Note: the PDK is modified. The flow below ran on ASAP7 with modified .lib files, in which the cells' delays, pin capacitances and power were randomly rescaled. The results are therefore not those of the original ASAP7. The other PDK files (.lef, .gds, wire RC) are unchanged.

==> config.mk <==
export PLATFORM = asap7
export DESIGN_NAME = mult_arbiter
export DESIGN_NICKNAME = d
export VERILOG_FILES = /design/src/rtl/mult_arbiter.sv
export SDC_FILE = /design/constraint.sdc
export NUM_CORES = 1
export LEC_CHECK = 0
export BC_NLDM_LIB_FILES = /design/modified/asap7sc7p5t_AO_RVT_FF_nldm_211120.lib /design/modified/asap7sc7p5t_INVBUF_RVT_FF_nldm_220122.lib /design/modified/asap7sc7p5t_OA_RVT_FF_nldm_211120.lib /design/modified/asap7sc7p5t_SIMPLE_RVT_FF_nldm_211120.lib /design/modified/asap7sc7p5t_SEQ_RVT_FF_nldm_220123.lib
export BUFFER_PORTS_ARGS = -buffer_cell BUFx2_ASAP7_75t_R
export CAP_MARGIN = 20
export CELL_PAD_IN_SITES_DETAIL_PLACEMENT = 1
export CELL_PAD_IN_SITES_GLOBAL_PLACEMENT = 1
export CORE_AREA = 1 1 22.6 14.2
export CORNER = BC
export CTS_CLUSTER_SIZE = 25
export DETAILED_ROUTE_END_ITERATION = 8
export DIE_AREA = 0 0 23.6 15.2
export GPL_TIMING_DRIVEN = 0
export PLACE_DENSITY_LB_ADDON = 0.1
export SLEW_MARGIN = 20
export SYNTH_ARGS = -nofsm -noshare
export SYNTH_HDL_FRONTEND = slang
export SYNTH_SLANG_ARGS = --single-unit
export TNS_END_PERCENT = 20
==> constraint.sdc <==
# times in ps, capacitances in fF
create_clock -name clk -period 480 [get_ports clk]
set_clock_uncertainty 10 [all_clocks]
set_input_delay 48 -clock clk [delete_from_list [all_inputs] [get_ports clk]]
set_output_delay 48 -clock clk [all_outputs]
set_load 2 [all_outputs]
==> src/rtl/mult_arbiter.sv <==
// mult_arbiter: two-requester arbiter sharing one 32x32 multiplier, with busy-handshake timeout.
// Build option: define RR_PRIORITY_EN for round-robin arbitration (default is fixed priority, requester 0 first).
module mult_arbiter #(
  parameter int BUSY_TIMEOUT = 15
) (
  input  logic        clk,
  input  logic        reset,
  input  logic [1:0]  req,
  input  logic [31:0] a0,
  input  logic [31:0] b0,
  input  logic [31:0] a1,
  input  logic [31:0] b1,
  output logic [1:0]  ack,
  output logic [1:0]  err,
  output logic [63:0] result,
  output logic        mult_start,
  output logic [31:0] mult_a,
  output logic [31:0] mult_b,
  input  logic        mult_busy,
  input  logic [63:0] mult_product,
  output logic        arb_busy
);

  localparam int CNT_W = (BUSY_TIMEOUT < 1) ? 1 : $clog2(BUSY_TIMEOUT + 1);
  localparam logic [CNT_W-1:0] CNT_LAST = CNT_W'(BUSY_TIMEOUT - 1);

  typedef enum logic [2:0] {
    IDLE,
    START,
    WAIT_BUSY,
    RUN,
    DONE
  } state_t;

  state_t           state;
  logic             owner;
  logic             grant_id;
  logic [CNT_W-1:0] cnt;

  function automatic logic [1:0] onehot(input logic id);
    return id ? 2'b10 : 2'b01;
  endfunction

`ifdef RR_PRIORITY_EN
  logic rr_ptr;

  // The pointed-to requester wins if it is asking; otherwise the other one does.
  always_comb begin
    grant_id = rr_ptr;
    if (!req[rr_ptr]) grant_id = ~rr_ptr;
  end
`else
  always_comb grant_id = ~req[0];
`endif

  always_ff @(posedge clk or posedge reset) begin
    if (reset) begin
      state      <= IDLE;
      owner      <= 1'b0;
      cnt        <= '0;
      ack        <= '0;
      err        <= '0;
      mult_start <= 1'b0;
      arb_busy   <= 1'b0;
      result     <= '0;
      mult_a     <= '0;
      mult_b     <= '0;
`ifdef RR_PRIORITY_EN
      rr_ptr     <= 1'b0;
`endif
    end else begin
      ack <= '0;
      err <= '0;
      case (state)
        IDLE: begin
          if (req != 2'b00) begin
            owner      <= grant_id;
            mult_a     <= grant_id ? a1 : a0;
            mult_b     <= grant_id ? b1 : b0;
            mult_start <= 1'b1;
            arb_busy   <= 1'b1;
            state      <= START;
          end
        end
        START: begin
          cnt   <= '0;
          state <= WAIT_BUSY;
        end
        WAIT_BUSY: begin
          if (mult_busy) begin
            state <= RUN;
          end else begin
            cnt <= cnt + CNT_W'(1);
            // Counter lands exactly on BUSY_TIMEOUT here, so it can never wrap.
            if (cnt == CNT_LAST) begin
              err        <= onehot(owner);
              mult_start <= 1'b0;
              arb_busy   <= 1'b0;
              state      <= IDLE;
            end
          end
        end
        RUN: begin
          if (!mult_busy) begin
            result     <= mult_product;
            ack        <= onehot(owner);
            mult_start <= 1'b0;
            state      <= DONE;
          end
        end
        DONE: begin
          arb_busy <= 1'b0;
`ifdef RR_PRIORITY_EN
          rr_ptr   <= ~owner;
`endif
          state    <= IDLE;
        end
        default: begin
          mult_start <= 1'b0;
          arb_busy   <= 1'b0;
          state      <= IDLE;
        end
      endcase
    end
  end

endmodule

==> asap7_excerpts/config.mk <==
# From asap7/config.mk (excerpt)
# A value set with ?= is a default, which the design's own settings replace.
export DONT_USE_CELLS          = *x1p*_ASAP7* *xp*_ASAP7*
export DONT_USE_CELLS          += SDF* ICG*
export MIN_ROUTING_LAYER       ?= M2
export MIN_CLK_ROUTING_LAYER   ?= M4
export MAX_ROUTING_LAYER       ?= M7
==> asap7_excerpts/tech.lef <==
# From asap7/lef/asap7_tech_1x_201209.lef (excerpt)
LAYER M2
  TYPE ROUTING ;
  DIRECTION HORIZONTAL ;
  WIDTH 0.018 ;
  PITCH 0.045 0.036 ;
END M2
LAYER M3
  TYPE ROUTING ;
  DIRECTION VERTICAL ;
  PITCH 0.036 ;
  WIDTH 0.018 ;
END M3
LAYER M4
  TYPE ROUTING ;
  DIRECTION HORIZONTAL ;
  PITCH 0.048 ;
  WIDTH 0.024 ;
END M4
LAYER M5
  TYPE ROUTING ;
  DIRECTION VERTICAL ;
  PITCH 0.048 ;
  WIDTH 0.024 ;
END M5
LAYER M6
  TYPE ROUTING ;
  DIRECTION HORIZONTAL ;
  PITCH 0.064 ;
  WIDTH 0.032 ;
END M6
LAYER M7
  TYPE ROUTING ;
  DIRECTION VERTICAL ;
  PITCH 0.064 ;
  WIDTH 0.032 ;
  TYPE ROUTING ;
  DIRECTION VERTICAL ;
END M7
# From asap7/lef/asap7sc7p5t_28_R_1x_220121a.lef (excerpt)
SITE asap7sc7p5t
  CLASS CORE ;
  SIZE 0.054 BY 0.270 ;
END asap7sc7p5t
==> asap7_excerpts/setRC.tcl <==
# From asap7/setRC.tcl (excerpt)
# Resistance in kohm and capacitance in fF, per um of wire. Final timing uses extracted values instead.
set_layer_rc -layer M2 -resistance 4.62311E-02 -capacitance 1.84542E-01
set_layer_rc -layer M3 -resistance 3.63251E-02 -capacitance 1.53955E-01
set_layer_rc -layer M4 -resistance 2.03083E-02 -capacitance 1.89434E-01
set_layer_rc -layer M5 -resistance 1.93005E-02 -capacitance 1.71593E-01
set_layer_rc -layer M6 -resistance 1.18619E-02 -capacitance 1.76146E-01
set_layer_rc -layer M7 -resistance 1.25311E-02 -capacitance 1.47030E-01
set_wire_rc -signal -resistance 3.23151E-02 -capacitance 1.73323E-01
set_wire_rc -clock -resistance 5.13971E-02 -capacitance 1.44549E-01
==> asap7_excerpts/modified/cells.lib <==
/* modified .lib (not the original values) */
/* An excerpt, not the whole library; the values are the modified ones that the flow read. It holds,
   for a selection of cell families, the type with the most total area after synthesis (run 1). It
   also covers part of the worst setup path after synthesis (run 1). Some of that path's arcs have
   their delay table, with only the index points near the path's slews and loads. Further tables are
   examples, with their first few index points only. Units and nominal conditions, the same in each
   file, are given once. Other cells, attributes and tables are omitted. */
/* /design/modified/asap7sc7p5t_AO_RVT_FF_nldm_211120.lib (modified) */
library (asap7sc7p5t_AO_RVT_FF_nldm_211120) {
  delay_model : table_lookup;
  capacitive_load_unit (1,ff);
  leakage_power_unit : "1pW";
  time_unit : "1ps";
  voltage_unit : "1V";
  nom_voltage : 0.77;
  lu_table_template (delay_template_7x7_x1) {
    variable_1 : input_net_transition;
    variable_2 : total_output_net_capacitance;
  }
  power_lut_template (power_template_7x7_x1) {
    variable_1 : input_transition_time;
    variable_2 : total_output_net_capacitance;
  }
  cell (AOI21x1_ASAP7_75t_R) {
    area : 0.11664;
    leakage_power () {
      value : 84.0243;
    }
    pin (Y) {
      direction : output;
      function : "(!A1 * !B) + (!A2 * !B)";
      max_capacitance : 23.04;
      timing () {
        related_pin : "A1";
        timing_sense : negative_unate;
        timing_type : combinational;
        cell_rise (delay_template_7x7_x1) {
          index_1 ("5, 10");
          index_2 ("0.36, 0.72");
          values ( \
            "6.98272, 8.19511", \
            "8.08277, 9.43057" \
          );
        }
      }
      internal_power () {
        related_pin : "B";
        when : "(!A1 * !A2)";
        rise_power (power_template_7x7_x1) {
          index_1 ("5, 10");
          index_2 ("0.36, 0.72");
          values ( \
            "0.444976, 0.451527", \
            "0.437488, 0.441122" \
          );
        }
      }
    }
    pin (A1) {
      direction : input;
      capacitance : 1.54974;
    }
    pin (A2) {
      direction : input;
      capacitance : 1.36221;
    }
    pin (B) {
      direction : input;
      capacitance : 1.55202;
    }
  }
}
/* /design/modified/asap7sc7p5t_INVBUF_RVT_FF_nldm_220122.lib (modified) */
library (asap7sc7p5t_INVBUF_RVT_FF_nldm_211120) {
  lu_table_template (delay_template_7x7_x1) {
    variable_1 : input_net_transition;
    variable_2 : total_output_net_capacitance;
  }
  power_lut_template (power_template_7x7_x1) {
    variable_1 : input_transition_time;
    variable_2 : total_output_net_capacitance;
  }
  cell (BUFx2_ASAP7_75t_R) {
    area : 0.0729;
    leakage_power () {
      value : 167.869;
    }
    pin (Y) {
      direction : output;
      function : "A";
      max_capacitance : 92.16;
      timing () {
        related_pin : "A";
        timing_sense : positive_unate;
        timing_type : combinational;
        cell_rise (delay_template_7x7_x1) {
          index_1 ("5, 10, 20");
          index_2 ("1.44, 2.88, 5.76");
          values ( \
            "10.0097, 11.8137, 15.0126", \
            "11.2125, 13.0119, 16.2127", \
            "13.344, 15.1322, 18.3249" \
          );
        }
      }
    }
    pin (A) {
      direction : input;
      capacitance : 0.727073;
    }
  }
  cell (INVx1_ASAP7_75t_R) {
    area : 0.04374;
    leakage_power () {
      value : 64.2539;
    }
    pin (Y) {
      direction : output;
      function : "!A";
      max_capacitance : 46.08;
      timing () {
        related_pin : "A";
        timing_sense : negative_unate;
        timing_type : combinational;
        cell_fall (delay_template_7x7_x1) {
          index_1 ("20, 40");
          index_2 ("0.72, 1.44, 2.88, 5.76");
          values ( \
            "8.78085, 11.989, 16.9435, 25.0741", \
            "11.0342, 15.3597, 22.0593, 32.1549" \
          );
        }
      }
      internal_power () {
        related_pin : "A";
        rise_power (power_template_7x7_x1) {
          index_1 ("5, 10");
          index_2 ("0.72, 1.44, 2.88");
          values ( \
            "0.126452, 0.130234, 0.133337", \
            "0.121752, 0.124028, 0.126332" \
          );
        }
      }
    }
    pin (A) {
      direction : input;
      capacitance : 0.936691;
    }
  }
  cell (INVx2_ASAP7_75t_R) {
    area : 0.05832;
    pin (Y) {
      direction : output;
      function : "!A";
      max_capacitance : 92.16;
      timing () {
        related_pin : "A";
        timing_sense : negative_unate;
        timing_type : combinational;
        cell_rise (delay_template_7x7_x1) {
          index_1 ("10, 20");
          index_2 ("1.44, 2.88");
          values ( \
            "7.40739, 10.0645", \
            "9.74556, 13.2902" \
          );
        }
      }
    }
    pin (A) {
      direction : input;
      capacitance : 1.80902;
    }
  }
}
/* /design/modified/asap7sc7p5t_OA_RVT_FF_nldm_211120.lib (modified) */
library (asap7sc7p5t_OA_RVT_FF_nldm_211120) {
  lu_table_template (delay_template_7x7_x1) {
    variable_1 : input_net_transition;
    variable_2 : total_output_net_capacitance;
  }
  cell (OA211x2_ASAP7_75t_R) {
    area : 0.11664;
    leakage_power () {
      value : 175.792;
    }
    pin (Y) {
      direction : output;
      function : "(A1 * B * C) + (A2 * B * C)";
      max_capacitance : 92.16;
      timing () {
        related_pin : "A1";
        timing_sense : positive_unate;
        timing_type : combinational;
        cell_rise (delay_template_7x7_x1) {
          index_1 ("5, 10");
          index_2 ("1.44, 2.88");
          values ( \
            "13.5513, 15.5704", \
            "14.5451, 16.4972" \
          );
        }
      }
    }
    pin (A1) {
      direction : input;
      capacitance : 0.806337;
    }
    pin (A2) {
      direction : input;
      capacitance : 0.849924;
    }
    pin (B) {
      direction : input;
      capacitance : 0.651155;
    }
    pin (C) {
      direction : input;
      capacitance : 0.666419;
    }
  }
}
/* /design/modified/asap7sc7p5t_SIMPLE_RVT_FF_nldm_211120.lib (modified) */
library (asap7sc7p5t_SIMPLE_RVT_FF_nldm_250407) {
  lu_table_template (delay_template_7x7) {
    variable_1 : input_net_transition;
    variable_2 : total_output_net_capacitance;
  }
  cell (AND2x2_ASAP7_75t_R) {
    area : 0.08748;
    cell_leakage_power : 121.548;
    leakage_power () {
      value : 121.548;
    }
    pin (Y) {
      direction : output;
      function : "(A * B)";
      max_capacitance : 92.16;
      timing () {
        related_pin : "A";
        timing_sense : positive_unate;
        timing_type : combinational;
        cell_rise (delay_template_7x7) {
          index_1 ("5, 10, 20");
          index_2 ("1.44, 2.88, 5.76");
          values ( \
            "9.67547, 11.3322, 14.1901", \
            "10.3213, 11.9764, 14.8305", \
            "11.4738, 13.1378, 16.0003" \
          );
        }
      }
    }
    pin (A) {
      direction : input;
      capacitance : 0.774772;
    }
    pin (B) {
      direction : input;
      capacitance : 0.790505;
    }
  }
  cell (NAND2x1_ASAP7_75t_R) {
    area : 0.08748;
    cell_leakage_power : 135.822;
    leakage_power () {
      value : 135.822;
    }
    pin (Y) {
      direction : output;
      function : "(!A) + (!B)";
      max_capacitance : 46.08;
      timing () {
        related_pin : "A";
        timing_sense : negative_unate;
        timing_type : combinational;
        cell_rise (delay_template_7x7) {
          index_1 ("5, 10");
          index_2 ("0.72, 1.44");
          values ( \
            "5.66111, 7.12276", \
            "6.85761, 8.32799" \
          );
        }
      }
    }
    pin (A) {
      direction : input;
      capacitance : 1.30557;
    }
    pin (B) {
      direction : input;
      capacitance : 1.30747;
    }
  }
  cell (NOR2x1_ASAP7_75t_R) {
    area : 0.08748;
    cell_leakage_power : 78.4427;
    leakage_power () {
      value : 78.4427;
    }
    pin (Y) {
      direction : output;
      function : "(!A * !B)";
      max_capacitance : 46.08;
      timing () {
        related_pin : "A";
        timing_sense : negative_unate;
        timing_type : combinational;
        cell_rise (delay_template_7x7) {
          index_1 ("5, 10, 20");
          index_2 ("0.72, 1.44");
          values ( \
            "7.34494, 9.38989", \
            "8.66425, 10.7745", \
            "10.3639, 12.8799" \
          );
        }
      }
    }
    pin (A) {
      direction : input;
      capacitance : 1.34001;
    }
    pin (B) {
      direction : input;
      capacitance : 1.35815;
    }
  }
  cell (OR2x2_ASAP7_75t_R) {
    area : 0.08748;
    cell_leakage_power : 225.346;
    leakage_power () {
      value : 225.346;
    }
    pin (Y) {
      direction : output;
      function : "(A) + (B)";
      max_capacitance : 92.16;
    }
    pin (A) {
      direction : input;
      capacitance : 0.57986;
    }
    pin (B) {
      direction : input;
      capacitance : 0.577762;
    }
  }
  cell (OR3x4_ASAP7_75t_R) {
    area : 0.13122;
    pin (Y) {
      direction : output;
      function : "(A) + (B) + (C)";
      max_capacitance : 184.32;
      timing () {
        related_pin : "C";
        timing_sense : positive_unate;
        timing_type : combinational;
        cell_fall (delay_template_7x7) {
          index_1 ("20, 40");
          index_2 ("2.88, 5.76");
          values ( \
            "32.3739, 35.3534", \
            "35.2898, 38.2614" \
          );
        }
      }
    }
    pin (A) {
      direction : input;
      capacitance : 0.660991;
    }
    pin (B) {
      direction : input;
      capacitance : 0.619443;
    }
    pin (C) {
      direction : input;
      capacitance : 0.648697;
    }
  }
  cell (OR5x1_ASAP7_75t_R) {
    area : 0.11664;
    pin (Y) {
      direction : output;
      function : "(A) + (B) + (C) + (D) + (E)";
      max_capacitance : 46.08;
      timing () {
        related_pin : "B";
        timing_sense : positive_unate;
        timing_type : combinational;
        cell_fall (delay_template_7x7) {
          index_1 ("20, 40");
          index_2 ("2.88, 5.76, 11.52");
          values ( \
            "34.2834, 41.7727, 54.7418", \
            "37.9251, 45.4368, 58.4435" \
          );
        }
      }
    }
    pin (A) {
      direction : input;
      capacitance : 0.573013;
    }
    pin (B) {
      direction : input;
      capacitance : 0.527703;
    }
    pin (C) {
      direction : input;
      capacitance : 0.525679;
    }
    pin (D) {
      direction : input;
      capacitance : 0.526089;
    }
    pin (E) {
      direction : input;
      capacitance : 0.567265;
    }
  }
  cell (TIEHIx1_ASAP7_75t_R) {
    area : 0.04374;
    cell_leakage_power : 1.4097;
    leakage_power () {
      value : 1.4097;
    }
    pin (H) {
      direction : output;
      function : "1";
    }
  }
}
/* /design/modified/asap7sc7p5t_SEQ_RVT_FF_nldm_220123.lib (modified) */
library (asap7sc7p5t_SEQ_RVT_FF_nldm_220123) {
  lu_table_template (delay_template_7x7) {
    variable_1 : input_net_transition;
    variable_2 : total_output_net_capacitance;
  }
  power_lut_template (passive_power_template_7x1) {
    variable_1 : input_transition_time;
  }
  cell (DFFASRHQNx1_ASAP7_75t_R) {
    area : 0.37908;
    leakage_power () {
      value : 421.383;
    }
    pin (QN) {
      direction : output;
      function : "IQN";
      max_capacitance : 46.08;
      timing () {
        related_pin : "CLK";
        timing_sense : non_unate;
        timing_type : rising_edge;
        cell_rise (delay_template_7x7) {
          index_1 ("5, 10");
          index_2 ("5.76, 11.52, 23.04");
          values ( \
            "48.7056, 63.0284, 89.8101", \
            "50.0332, 64.3882, 91.1125" \
          );
        }
      }
    }
    pin (CLK) {
      direction : input;
      capacitance : 0.49812;
      internal_power () {
        when : "(!D * !RESETN * !SETN * !QN)";
        rise_power (passive_power_template_7x1) {
          index_1 ("5, 10");
          values ( \
            "0.398055, 0.392295" \
          );
        }
      }
    }
    pin (D) {
      direction : input;
      capacitance : 0.617195;
    }
    pin (RESETN) {
      direction : input;
      capacitance : 0.79488;
    }
    pin (SETN) {
      direction : input;
      capacitance : 1.15282;
    }
    ff (IQN,IQNN) {
      clear : "!SETN";
      clocked_on : "CLK";
      next_state : "!D";
      preset : "!RESETN";
    }
  }
}
The following results are with the modified .lib, not the original.
Cells and area after synthesis (run 1), for the excerpt's cell types
{"cell": "DFFASRHQNx1", "count": 142, "total_area_um2": 53.829}
{"cell": "INVx1", "count": 208, "total_area_um2": 9.098}
{"cell": "AOI21x1", "count": 66, "total_area_um2": 7.698}
{"cell": "OA211x2", "count": 65, "total_area_um2": 7.582}
{"cell": "NAND2x1", "count": 66, "total_area_um2": 5.774}
{"cell": "OR2x2", "count": 65, "total_area_um2": 5.686}
{"cell": "BUFx2", "count": 23, "total_area_um2": 1.677}
{"cell": "AND2x2", "count": 4, "total_area_um2": 0.350}
{"cell": "OR3x4", "count": 2, "total_area_um2": 0.262}
{"cell": "OR5x1", "count": 2, "total_area_um2": 0.233}
{"cell": "INVx2", "count": 3, "total_area_um2": 0.175}
{"cell": "NOR2x1", "count": 2, "total_area_um2": 0.175}
{"cell": "TIEHIx1", "count": 1, "total_area_um2": 0.044}
{"cell": "other types (17)", "count": 117, "total_area_um2": 12.262}
{"cell": "total", "count": 766, "total_area_um2": 104.845}

Cell delays on the worst setup path before layout (run 1)
Ideal clock, no wire load.
{"block": "synth_path_start", "path_kind": "register to register", "launch_clock_arrival_ps": 0.0}
{"cell": "DFFASRHQNx1", "arc": "CLK to QN", "edge_in_out": "rise to rise", "input_slew_ps": 0.0, "fanout": 7, "output_load_fF": 6.00, "arc_delay_ps": 48.0, "out_arrival_ps": 48.0}
{"cell": "INVx1", "arc": "A to Y", "edge_in_out": "rise to fall", "input_slew_ps": 39.3, "fanout": 4, "output_load_fF": 2.39, "arc_delay_ps": 19.6, "out_arrival_ps": 67.6}
{"cell": "OR5x1", "arc": "B to Y", "edge_in_out": "fall to fall", "input_slew_ps": 24.2, "fanout": 4, "output_load_fF": 3.11, "arc_delay_ps": 35.7, "out_arrival_ps": 103.3}
{"cell": "OR3x4", "arc": "C to Y", "edge_in_out": "fall to fall", "input_slew_ps": 21.1, "fanout": 1, "output_load_fF": 1.81, "arc_delay_ps": 31.4, "out_arrival_ps": 134.7}
{"cell": "INVx2", "arc": "A to Y", "edge_in_out": "fall to rise", "input_slew_ps": 11.1, "fanout": 1, "output_load_fF": 0.62, "arc_delay_ps": 6.1, "out_arrival_ps": 140.8}
{"block": "synth_path_end", "arrival_ps": 140.8, "required_time_ps": 457.3, "setup_slack_ps": 316.5}

The following results are with the modified .lib, not the original.
==> results.cfg, run 1 <==
[floorplanning]
dieArea_um2 = 359
start_util_pct = 37.5
coreArea_um2 = 279
fp.dieH_um = 15.2
io_pins = 331
rows = 48
die_w_um = 23.6

[yosys]
seq_area_frac_synth_pct = 51.3
synth_xor_xnor_area_share_pct = 0
synth_comb_area_leader = compound AO/OA/AOI/OAI gates
syn_avg_cell_area_um2 = 0.137
ys_ff_latch = 142
synth_cells = 766
yosys.area_share.adder_pct = 0
synth_area_um2 = 105
synth_simple_gate_area_share_pct = 13.2
synth_compound_area_share_pct = 22.6
yosysWarnings = 1
synth_cell_types = 30

[power]
irDropWorstVdd_mv = 7.79
p_per_area_nw_per_um2 = 20500
p_leak_nw = 148

[global_routing]
grt_max_degree = 55
overflow = 0
grt_pass1_vias = 8386
grt_use_total_pct = 10.1
grt_pass1_wl_mm = 4.46

[job]
maxCapViolations = 0

[detailed_routing]
drc = 0
first_pass_iters = 4
drt_iter0_drc = 160
postRouteWirelength_mm = 2.92
via_per_inst = 6.16
wire_per_inst_um = 2.13
postRouteAntennaNets = 0
num_vias = 8437

[setup_path]
critPathMaxStageDelay_ps = 42
crit_path_start = mult_b[1]
slowest_stage = DFFASRHQNx1
critPathKind = flop to primary output
critical_path_arrival_ps = 119
rr_startpoint = state[2]
path_max_fanout = 2
critical_path.cell_chain = INVx1 -> BUFx2
path_delay_family = flip-flops
path_depth = 2
worst_r2r_endpoint = result[45]
worstPathRequired_ps = 422
startpoint_type = flop
crit_buf_inv = 2
crit_end = mult_b[1]
cp-end-kind = primary output
ff2ff_setup_slack_ps = 303
r2r_cells = 7

[place]
hpwl_mm = 2.36
dpl-instance-area_um2 = 139
port_buffers = 330
gp_congestion = 0.558

[clock_network]
clock-sinks = 142
cts-resized-gates = 0
clk_latency_ps = 49
cts_buffers = 17
cts_buffer_depth = 2
h-tree-depth = 4
cts_tree = done
hold_buffers = 1
path_clk_slew_ps = 8
cts_root_buf = BUFx8
postCtsSetupBuffers = 0

[min_path]
hold_path_class = primary input to flop
min_path_cells = 3

[sta]
fmaxAchievable_mhz = 5640
hold_violations = 0
grt_setup_unrepaired = false
timing.setup.tns_ps = 0
worst_pin_slew_ps = 69.5
fin_crit_ps = 177
whs_ps = 4.19
relSlewSlack_pct = 78.3
drv_slew = 0
finalCritPeriodShare_pct = 36.9
finalSetupViolations = 0

[finish]
num-nets-final = 1457
fill_cells = 2096
layout-drive-gt1-share_pct = 48.5
fin_area_um2 = 146
antenna_cells = 0
utilization_pct = 52.2
multi_input_area_um2 = 37.5
area_delta_synth_final_pct = 39.0
register_area_um2 = 53.8

[run_status]
outcome = finished, final reports clean
==> layout make-up <==
cell class	count	share of cell area (%)
well taps	96	1.92
inverters	211	6.39
flip-flops and latches	142	36.9
clock inverters	10	0.400
plain buffers	45	2.85
multi-input cells	367	25.8
repair buffers	334	17.5
clock buffers	22	4.01
tie cells	142	4.26
==> cell families (layout without fill, tap and decap cells) <==
group	count (synthesis)	after routing
buf+inv	256	622
compound gates	213	213
simple gates	154	154
flops	142	142
other cells	1	142
==> power by group <==
group | switching (W) | total, W | internal [W]
Sequential | 0.000161 | 0.00110 | 0.000941
Clock | 0.000220 | 0.000592 | 0.000372
Combinational | 0.000646 | 0.00129 | 0.000647
Total | 0.00103 | 0.00299 | 0.00196
==> per-stage QoR <==
stage	power, W	cells	setup WS, ps
floorplan	0.00201	907	105
global placement	0.00241	1333	-3.09
detailed placement	0.00241	1336	288
CTS	0.00301	1369	300
global route	0.00309	1369	298
finish	0.00299	1369	303
==> flip-flops by register name (all words and copies together) (netlist names) <==
| name | cells |
|---|---|
| mult_a | 32 |
| owner | 1 |
| mult_b | 32 |
| err | 2 |
| cnt | 4 |
| state | 3 |
| ack | 2 |
| arb_busy | 1 |
| result | 64 |
| mult_start | 1 |
==> metal layers <==
metal	global-route usage (%)	wire (um)	up-vias
M7	0	0	-
M6	0	0	0
M5	4.68	222	0
M4	6.22	421	227
M3	17.0	1200	558
M2	22.2	1080	4444
M1	-	-	3208
==> worst min-delay path, stage by stage <==
cell    delay [ps]
BUFx2            8
OR2x2           13
OA21x2           8
==> synthesized netlist by cell type <==
cell type / instances / area share, %
BUFx4f: 7 / 0.78
OR4x1: 1 / 0.097
AO21x1: 8 / 0.67
NAND2x1: 66 / 5.5
OR3x2: 1 / 0.097
OA211x2: 65 / 7.2
INVx1: 208 / 8.7
OR3x4: 2 / 0.25
OR3x1: 3 / 0.25
BUFx6f: 6 / 0.83
INVx2: 3 / 0.17
OR5x1: 2 / 0.22
AO22x1: 3 / 0.38
AND3x1: 4 / 0.33
OAI21x1: 3 / 0.33
OR4x2: 2 / 0.22
AO21x2: 1 / 0.097
AND2x2: 4 / 0.33
BUFx2: 23 / 1.6
OR2x6: 1 / 0.17
AOI21x1: 66 / 7.3
DFFASRHQNx1: 142 / 51
TIEHIx1: 1 / 0.042
NOR2x1: 2 / 0.17
AO221x1: 1 / 0.14
OA21x2: 65 / 6.3
BUFx3: 9 / 0.75
AND5x1: 1 / 0.11
OR2x2: 65 / 5.4
AO32x1: 1 / 0.11
==> worst min-delay path by stage <==
stage | startpoint | to
final | mult_product[25] | result[25]
after detailed placement | mult_a[11] | mult_a[11]
after CTS | mult_product[38] | result[38]
after global routing | mult_product[38] | result[38]
after floorplan | mult_a[0] | mult_a[0]
after global placement | mult_b[13] | mult_b[13]
==> cells in the final DEF (no fill, tap or decap), types with 2 or more instances in the layout <==
cell	netlist	layout
OA21x2	65	65
OR3x4	2	2
AND3x1	4	4
TIEHIx1	1	142
BUFx2	23	355
OR2x2	65	65
NOR2x1	2	2
INVx1	208	210
BUFx16f	0	16
AO22x1	3	3
BUFx3	9	9
BUFx24	0	3
OR4x2	2	2
OAI21x1	3	3
BUFx4f	7	11
OR3x1	3	3
AND2x2	4	4
AOI21x1	66	66
OR5x1	2	2
INVx3	0	3
BUFx6f	6	6
INVx2	3	7
DFFASRHQNx1	142	142
OA211x2	65	65
NAND2x1	66	66
AO21x1	8	8
No activity file was read; power rests on OpenSTA's default activity.
==> run 2, diff against run 1 <==
--- a/config.mk
+++ b/config.mk
@@ -10,11 +10,11 @@
 export CAP_MARGIN = 20
 export CELL_PAD_IN_SITES_DETAIL_PLACEMENT = 1
 export CELL_PAD_IN_SITES_GLOBAL_PLACEMENT = 1
-export CORE_AREA = 1 1 22.6 14.2
+export CORE_AREA = 1 1 23.5 14.8
 export CORNER = BC
 export CTS_CLUSTER_SIZE = 25
 export DETAILED_ROUTE_END_ITERATION = 8
-export DIE_AREA = 0 0 23.6 15.2
+export DIE_AREA = 0 0 24.5 15.8
 export GPL_TIMING_DRIVEN = 0
 export PLACE_DENSITY_LB_ADDON = 0.1
 export SLEW_MARGIN = 20
==> constraint.sdc (replaced) <==
# times in ps, capacitances in fF
create_clock -name clk -period 150 [get_ports clk]
set_clock_uncertainty 10 [all_clocks]
set_input_delay 15 -clock clk [delete_from_list [all_inputs] [get_ports clk]]
set_output_delay 15 -clock clk [all_outputs]
set_load 2 [all_outputs]
The following results are with the modified .lib, not the original.
==> run 2 against run 1 <==
Net effect: the run now ends with setup timing unresolved; highest routed layer unchanged; critical path type is now flop to flop; total power rose to 3.6 times the previous value; design area up 32%; count of clock-buffer cells in the layout up 5; worst setup slack worse by 330 ps; die area up 7.9%.
==> results.cfg, run 2 (synthesized netlist as in run 1, its figures left out) <==
[run_status]
outcome = finished, violations left
violations = setup timing

[place]
dpl-instance-area_um2 = 139
hpwl_mm = 2.40
gp_congestion = 0.565
port_buffers = 330

[sta]
finalSetupViolations = 137
relSlewSlack_pct = 44.7
worst_pin_slew_ps = 177
fin_ws_ps = -23.4
fin_crit_ps = 173
finalCritPeriodShare_pct = 116
grt_setup_unrepaired = true
whs_ps = 1.26
drv_slew = 0
fmaxAchievable_mhz = 5770
hold_violations = 0

[detailed_routing]
first_pass_iters = 4
postRouteWirelength_mm = 4.58
wire_per_inst_um = 2.32
via_per_inst = 6.10
drc = 0
num_vias = 12100
postRouteAntennaNets = 0
drt_iter0_drc = 214

[setup_path]
cp-end-kind = flop
crit_path_start = state[1]
r2r_cells = 6
worstPathRequired_ps = 175
rr_startpoint = state[1]
startpoint_type = flop
critical_path_arrival_ps = 199
ff2ff_setup_slack_ps = -23
path_max_fanout = 10
worst_r2r_endpoint = result[16]
critPathKind = flop to flop

[floorplanning]
coreArea_um2 = 303
dieArea_um2 = 387
fp.dieH_um = 15.8
io_pins = 331
start_util_pct = 34.6
die_w_um = 24.5
rows = 50

[clock_network]
h-tree-depth = 4
cts_buffers = 17
cts_root_buf = BUFx8
clock-sinks = 142
clk_latency_ps = 51
path_clk_slew_ps = 8
cts_buffer_depth = 2
cts_tree = done

[power]
p_seq_share_pct = 33.5
p_leak_nw = 210
swShare_pct = 34.4
p_sw_w = 0.00365
clockPowerShare_pct = 20.1
p_per_area_nw_per_um2 = 55100
combPwrFrac_pct = 46.4
irDropWorstVdd_mv = 15.0
p_int_w = 0.00697

[finish]
largest_registers = result x64, mult_a x32, mult_b x32
final_cell_mix = BUFx2 (937), INVx1 (208), DFFASRHQNx1 (142), TIEHIx1 (142)
largest_register_ffs = 64
fin_area_um2 = 193
num-nets-final = 2062
final_common_cell = BUFx2
fill_cells = 2588
largest_register = result
antenna_cells = 0
layout-drive-gt1-share_pct = 65.2
area_delta_synth_final_pct = 83.7

[min_path]
min-delay-start = mult_busy
min_path_cells = 5
hold_path_class = primary input to flop
min_to = cnt[1]

[global_routing]
overflow = 0
grt_pass1_wl_mm = 5.22
grt_use_total_pct = 11.0
grt_max_degree = 64
grt_pass1_vias = 10000

[job]
maxCapViolations = 0
==> run 2: worst max-delay path: stages, from the launching register on <==
cell,delay (ps)
DFFASRHQNx1,41
OR2x6,20
OR3x2,26
INVx2,13
BUFx6f,16
BUFx12f,13
OA21x2,11
==> run 2: worst max-delay path by stage <==
stage	end	slack, ps	cells after the start
floorplan	err[1]	-13	4
global placement	mult_a[9]	-35	2
detailed placement	mult_b[12]	-24	7
CTS	result[5]	-21	7
global route	result[16]	-28	7
finish	result[16]	-23	6
==> run 2: through the flow <==
| stage | TNS [ps] | utilization (%) | power (W) | setup slack (ps) | cells |
|---|---|---|---|---|---|
| final | -2049 | 63.5 | 0.0106 | -23.4 | 1977 |
| after global routing | -2719 | 63.5 | 0.0109 | -27.9 | 1977 |
| after CTS | -1772 | 55.9 | 0.0103 | -20.9 | 1661 |
| after detailed placement | -2461 | 45.8 | 0.00773 | -23.7 | 1339 |
| after global placement | -5748 | 45.5 | 0.00770 | -34.7 | 1337 |
| after floorplan | -729 | - | 0.00639 | -13.5 | 907 |
==> run 2: repair_timing <==
action | in CTS | in global routing
setup buffers | 8 | 3
setup endpoints to repair | 136 | 138
hold endpoints to repair | 175 | 134
pin swaps | 3 | 4
hold buffers | 279 | 312
gates resized for setup | 46 | 7
gates cloned | 4 | 1
==> run 2: metal layers <==
layer / track usage [%] / up-vias / wire length, um
M7: 0 / - / 0
M3: 21.5 / 916 / 2330
M5: 4.57 / 0 / 257
M2: 23.0 / 6486 / 1510
M6: 0 / 0 / 0
M4: 5.04 / 250 / 490
M1: - / 4417 / -
==> run 2: power groups by stage <==
| stage | clock [W] | sequential, W | combinational (W) |
|---|---|---|---|
| after global routing | 0.00220 | 0.00359 | 0.00510 |
| final | 0.00213 | 0.00356 | 0.00493 |
| after CTS | 0.00215 | 0.00352 | 0.00460 |
| after global placement | 0 | 0.00356 | 0.00415 |
| after detailed placement | 0 | 0.00355 | 0.00418 |
| after floorplan | 0 | 0.00351 | 0.00288 |
==> run 2: cell type report <==
class                      count  area [um^2]  share of cell area, %
timing repair buffer         939         69.6                   36.1
sequential                   142         53.8                   27.9
multi-input combinational    367         37.5                   19.5
inverter                     211         9.36                   4.86
clock buffer                  27         7.04                   3.66
tie                          142         6.21                   3.22
buffer                        45         5.89                   3.06
tap                          100         2.92                   1.51
clock inverter                 4        0.219                  0.114
==> run 3, diff against run 2 <==
--- a/config.mk
+++ b/config.mk
@@ -10,11 +10,11 @@
 export CAP_MARGIN = 20
 export CELL_PAD_IN_SITES_DETAIL_PLACEMENT = 1
 export CELL_PAD_IN_SITES_GLOBAL_PLACEMENT = 1
-export CORE_AREA = 1 1 23.5 14.8
+export CORE_AREA = 1 1 22.1 13.9
 export CORNER = BC
 export CTS_CLUSTER_SIZE = 25
 export DETAILED_ROUTE_END_ITERATION = 8
-export DIE_AREA = 0 0 24.5 15.8
+export DIE_AREA = 0 0 23.1 14.9
 export GPL_TIMING_DRIVEN = 0
 export PLACE_DENSITY_LB_ADDON = 0.1
 export SLEW_MARGIN = 20
==> constraint.sdc (replaced) <==
# times in ps, capacitances in fF
create_clock -name clk -period 210 [get_ports clk]
set_clock_uncertainty 10 [all_clocks]
set_input_delay 21 -clock clk [delete_from_list [all_inputs] [get_ports clk]]
set_output_delay 21 -clock clk [all_outputs]
set_load 2 [all_outputs]
The following results are with the modified .lib, not the original.
==> run 3 against run 2 <==
Net effect: count of clock-buffer cells in the layout decreased by 4; cell count decreased by 2.6%; sequential power decreased by 28%; largest power group unchanged; routed wire length increased by 9.1%; sequential share of layout area increased by 1.2 points; non-clock buffer count decreased by 45; the run ends with hold timing unresolved.
==> results.cfg, run 3 (synthesized netlist as in run 1, its figures left out) <==
[global_routing]
use_m4_pct = 6.76
grt_pass1_vias = 10400
grt_max_degree = 55
grtUsagem3_pct = 26.1
overflow = 0
m2_usage_pct = 26.3
grt_busiest_layer = M2
grt_use_total_pct = 13.0
grt_pass1_wl_mm = 5.61

[power]
p_per_area_nw_per_um2 = 41000
irDropWorstVdd_mv = 14.6
p_leak_nw = 202

[detailed_routing]
postRouteWirelength_mm = 5.00
drt_iter0_drc = 246
wire_per_inst_um = 2.60
drc = 0
via_per_inst = 6.45
postRouteAntennaNets = 0
first_pass_iters = 4
num_vias = 12400

[clock_network]
path_clk_slew_ps = 10
cts_root_buf = BUFx4
cts_tree = done
clock-sinks = 142
h-tree-depth = 4
cts_buffers = 17
cts_buffer_depth = 2
clk_latency_ps = 54

[job]
maxCapViolations = 0

[min_path]
hold_path_class = primary input to flop
min_to = mult_b[23]
min-delay-start = b1[23]
min_path_cells = 6

[floorplanning]
die_w_um = 23.1
fp.dieH_um = 14.9
io_pins = 331
start_util_pct = 39.2
coreArea_um2 = 267
dieArea_um2 = 344
rows = 47

[setup_path]
path_max_fanout = 10
critPathKind = flop to flop
rr_startpoint = state[1]
worst_r2r_endpoint = mult_b[29]
worstPathRequired_ps = 238
startpoint_type = flop
critical_path_arrival_ps = 233
r2r_cells = 9
cp-end-kind = flop
ff2ff_setup_slack_ps = 5

[sta]
fmaxAchievable_mhz = 4870
grt_setup_unrepaired = false
fin_crit_ps = 205
drv_slew = 0
whs_ps = -0.376
worst_pin_slew_ps = 112
relSlewSlack_pct = 65.1
hold_violations = 2
finalCritPeriodShare_pct = 97.8
timing.setup.tns_ps = 0
fin_ws_ps = 4.64
finalSetupViolations = 0

[run_status]
violations = hold timing
outcome = finished, violations left

[finish]
fill_cells = 2396
utilization_pct = 69.1
layout-drive-gt1-share_pct = 64.1
num-nets-final = 2017
final_common_cell = BUFx2
area_delta_synth_final_pct = 76.1
largest_register_ffs = 64
final_cells = 1926
largest_register = result
final_cell_mix = BUFx2 (915), INVx1 (212), DFFASRHQNx1 (142), TIEHIx1 (142)
largest_registers = result x64, mult_a x32, mult_b x32
antenna_cells = 0

[place]
gp_congestion = 0.556
port_buffers = 330
pre_cts_ws_ps = 37.1
dp_cells = 1333
hpwl_mm = 2.34
-- run 3: cell types whose count changed in the layout (fill, tap and decap cells not counted), sizes merged --
cell / change
BUF: -49
INV: +4
-- run 3: worst max-delay path: stages (launching register included) --
cell,delay (ps)
DFFASRHQNx1,40
BUFx4f,18
AND3x1,13
AND2x2,12
BUFx3,16
BUFx3,18
OA211x2,20
BUFx2,12
AOI21x1,12
BUFx2,13
-- run 3: stage by stage --
stage,cell area [um^2],total power (W)
2_1_floorplan,111,0.00457
3_3_place_gp,138,0.00549
3_5_place_dp,139,0.00552
4_1_cts,164,0.00690
5_1_grt,185,0.00773
6_report,185,0.00756
-- run 3: worst max-delay path by stage --
stage | endpoint | cells past startpoint | start
after CTS | mult_b[16] | 9 | state[1]
after global placement | mult_a[9] | 2 | reset
after detailed placement | err[1] | 4 | cnt[0]
after floorplan | ack[0] | 1 | reset
after global routing | mult_b[29] | 9 | state[1]
final | mult_b[29] | 9 | state[1]
-- run 3: per-layer routing --
layer  vias up  routed length [um]
M5           2                 253
M1        4327                   -
M6           0                   0
M3        1150                2600
M4         266                 646
M7           -                   0
M2        6685                1500
-- run 3: timing repair --
| item | in CTS | in global routing |
|---|---|---|
| resized for setup | 0 | 0 |
| hold buffers | 275 | 287 |
| hold endpoints to repair | 174 | 114 |
| setup buffers | 0 | 0 |
-- run 3: area by class of cell --
type	instances	area, um^2	share of cell area, %
Timing Repair Buffer	894	65.9	35.7
Sequential cell	142	53.8	29.2
Multi-Input combinational cell	367	37.5	20.3
Inverter	211	9.32	5.05
Tie cell	142	6.21	3.36
Clock buffer	23	4.48	2.42
Buffer	45	4.16	2.25
Tap cell	94	2.74	1.48
Clock inverter	8	0.437	0.237
-- run 3: report_power, final --
part	internal, W	total [W]	switching, W
sequential	0.00215	0.00258	0.000429
combinational	0.00203	0.00390	0.00188
clock	0.000636	0.00108	0.000448
total	0.00481	0.00756	0.00275
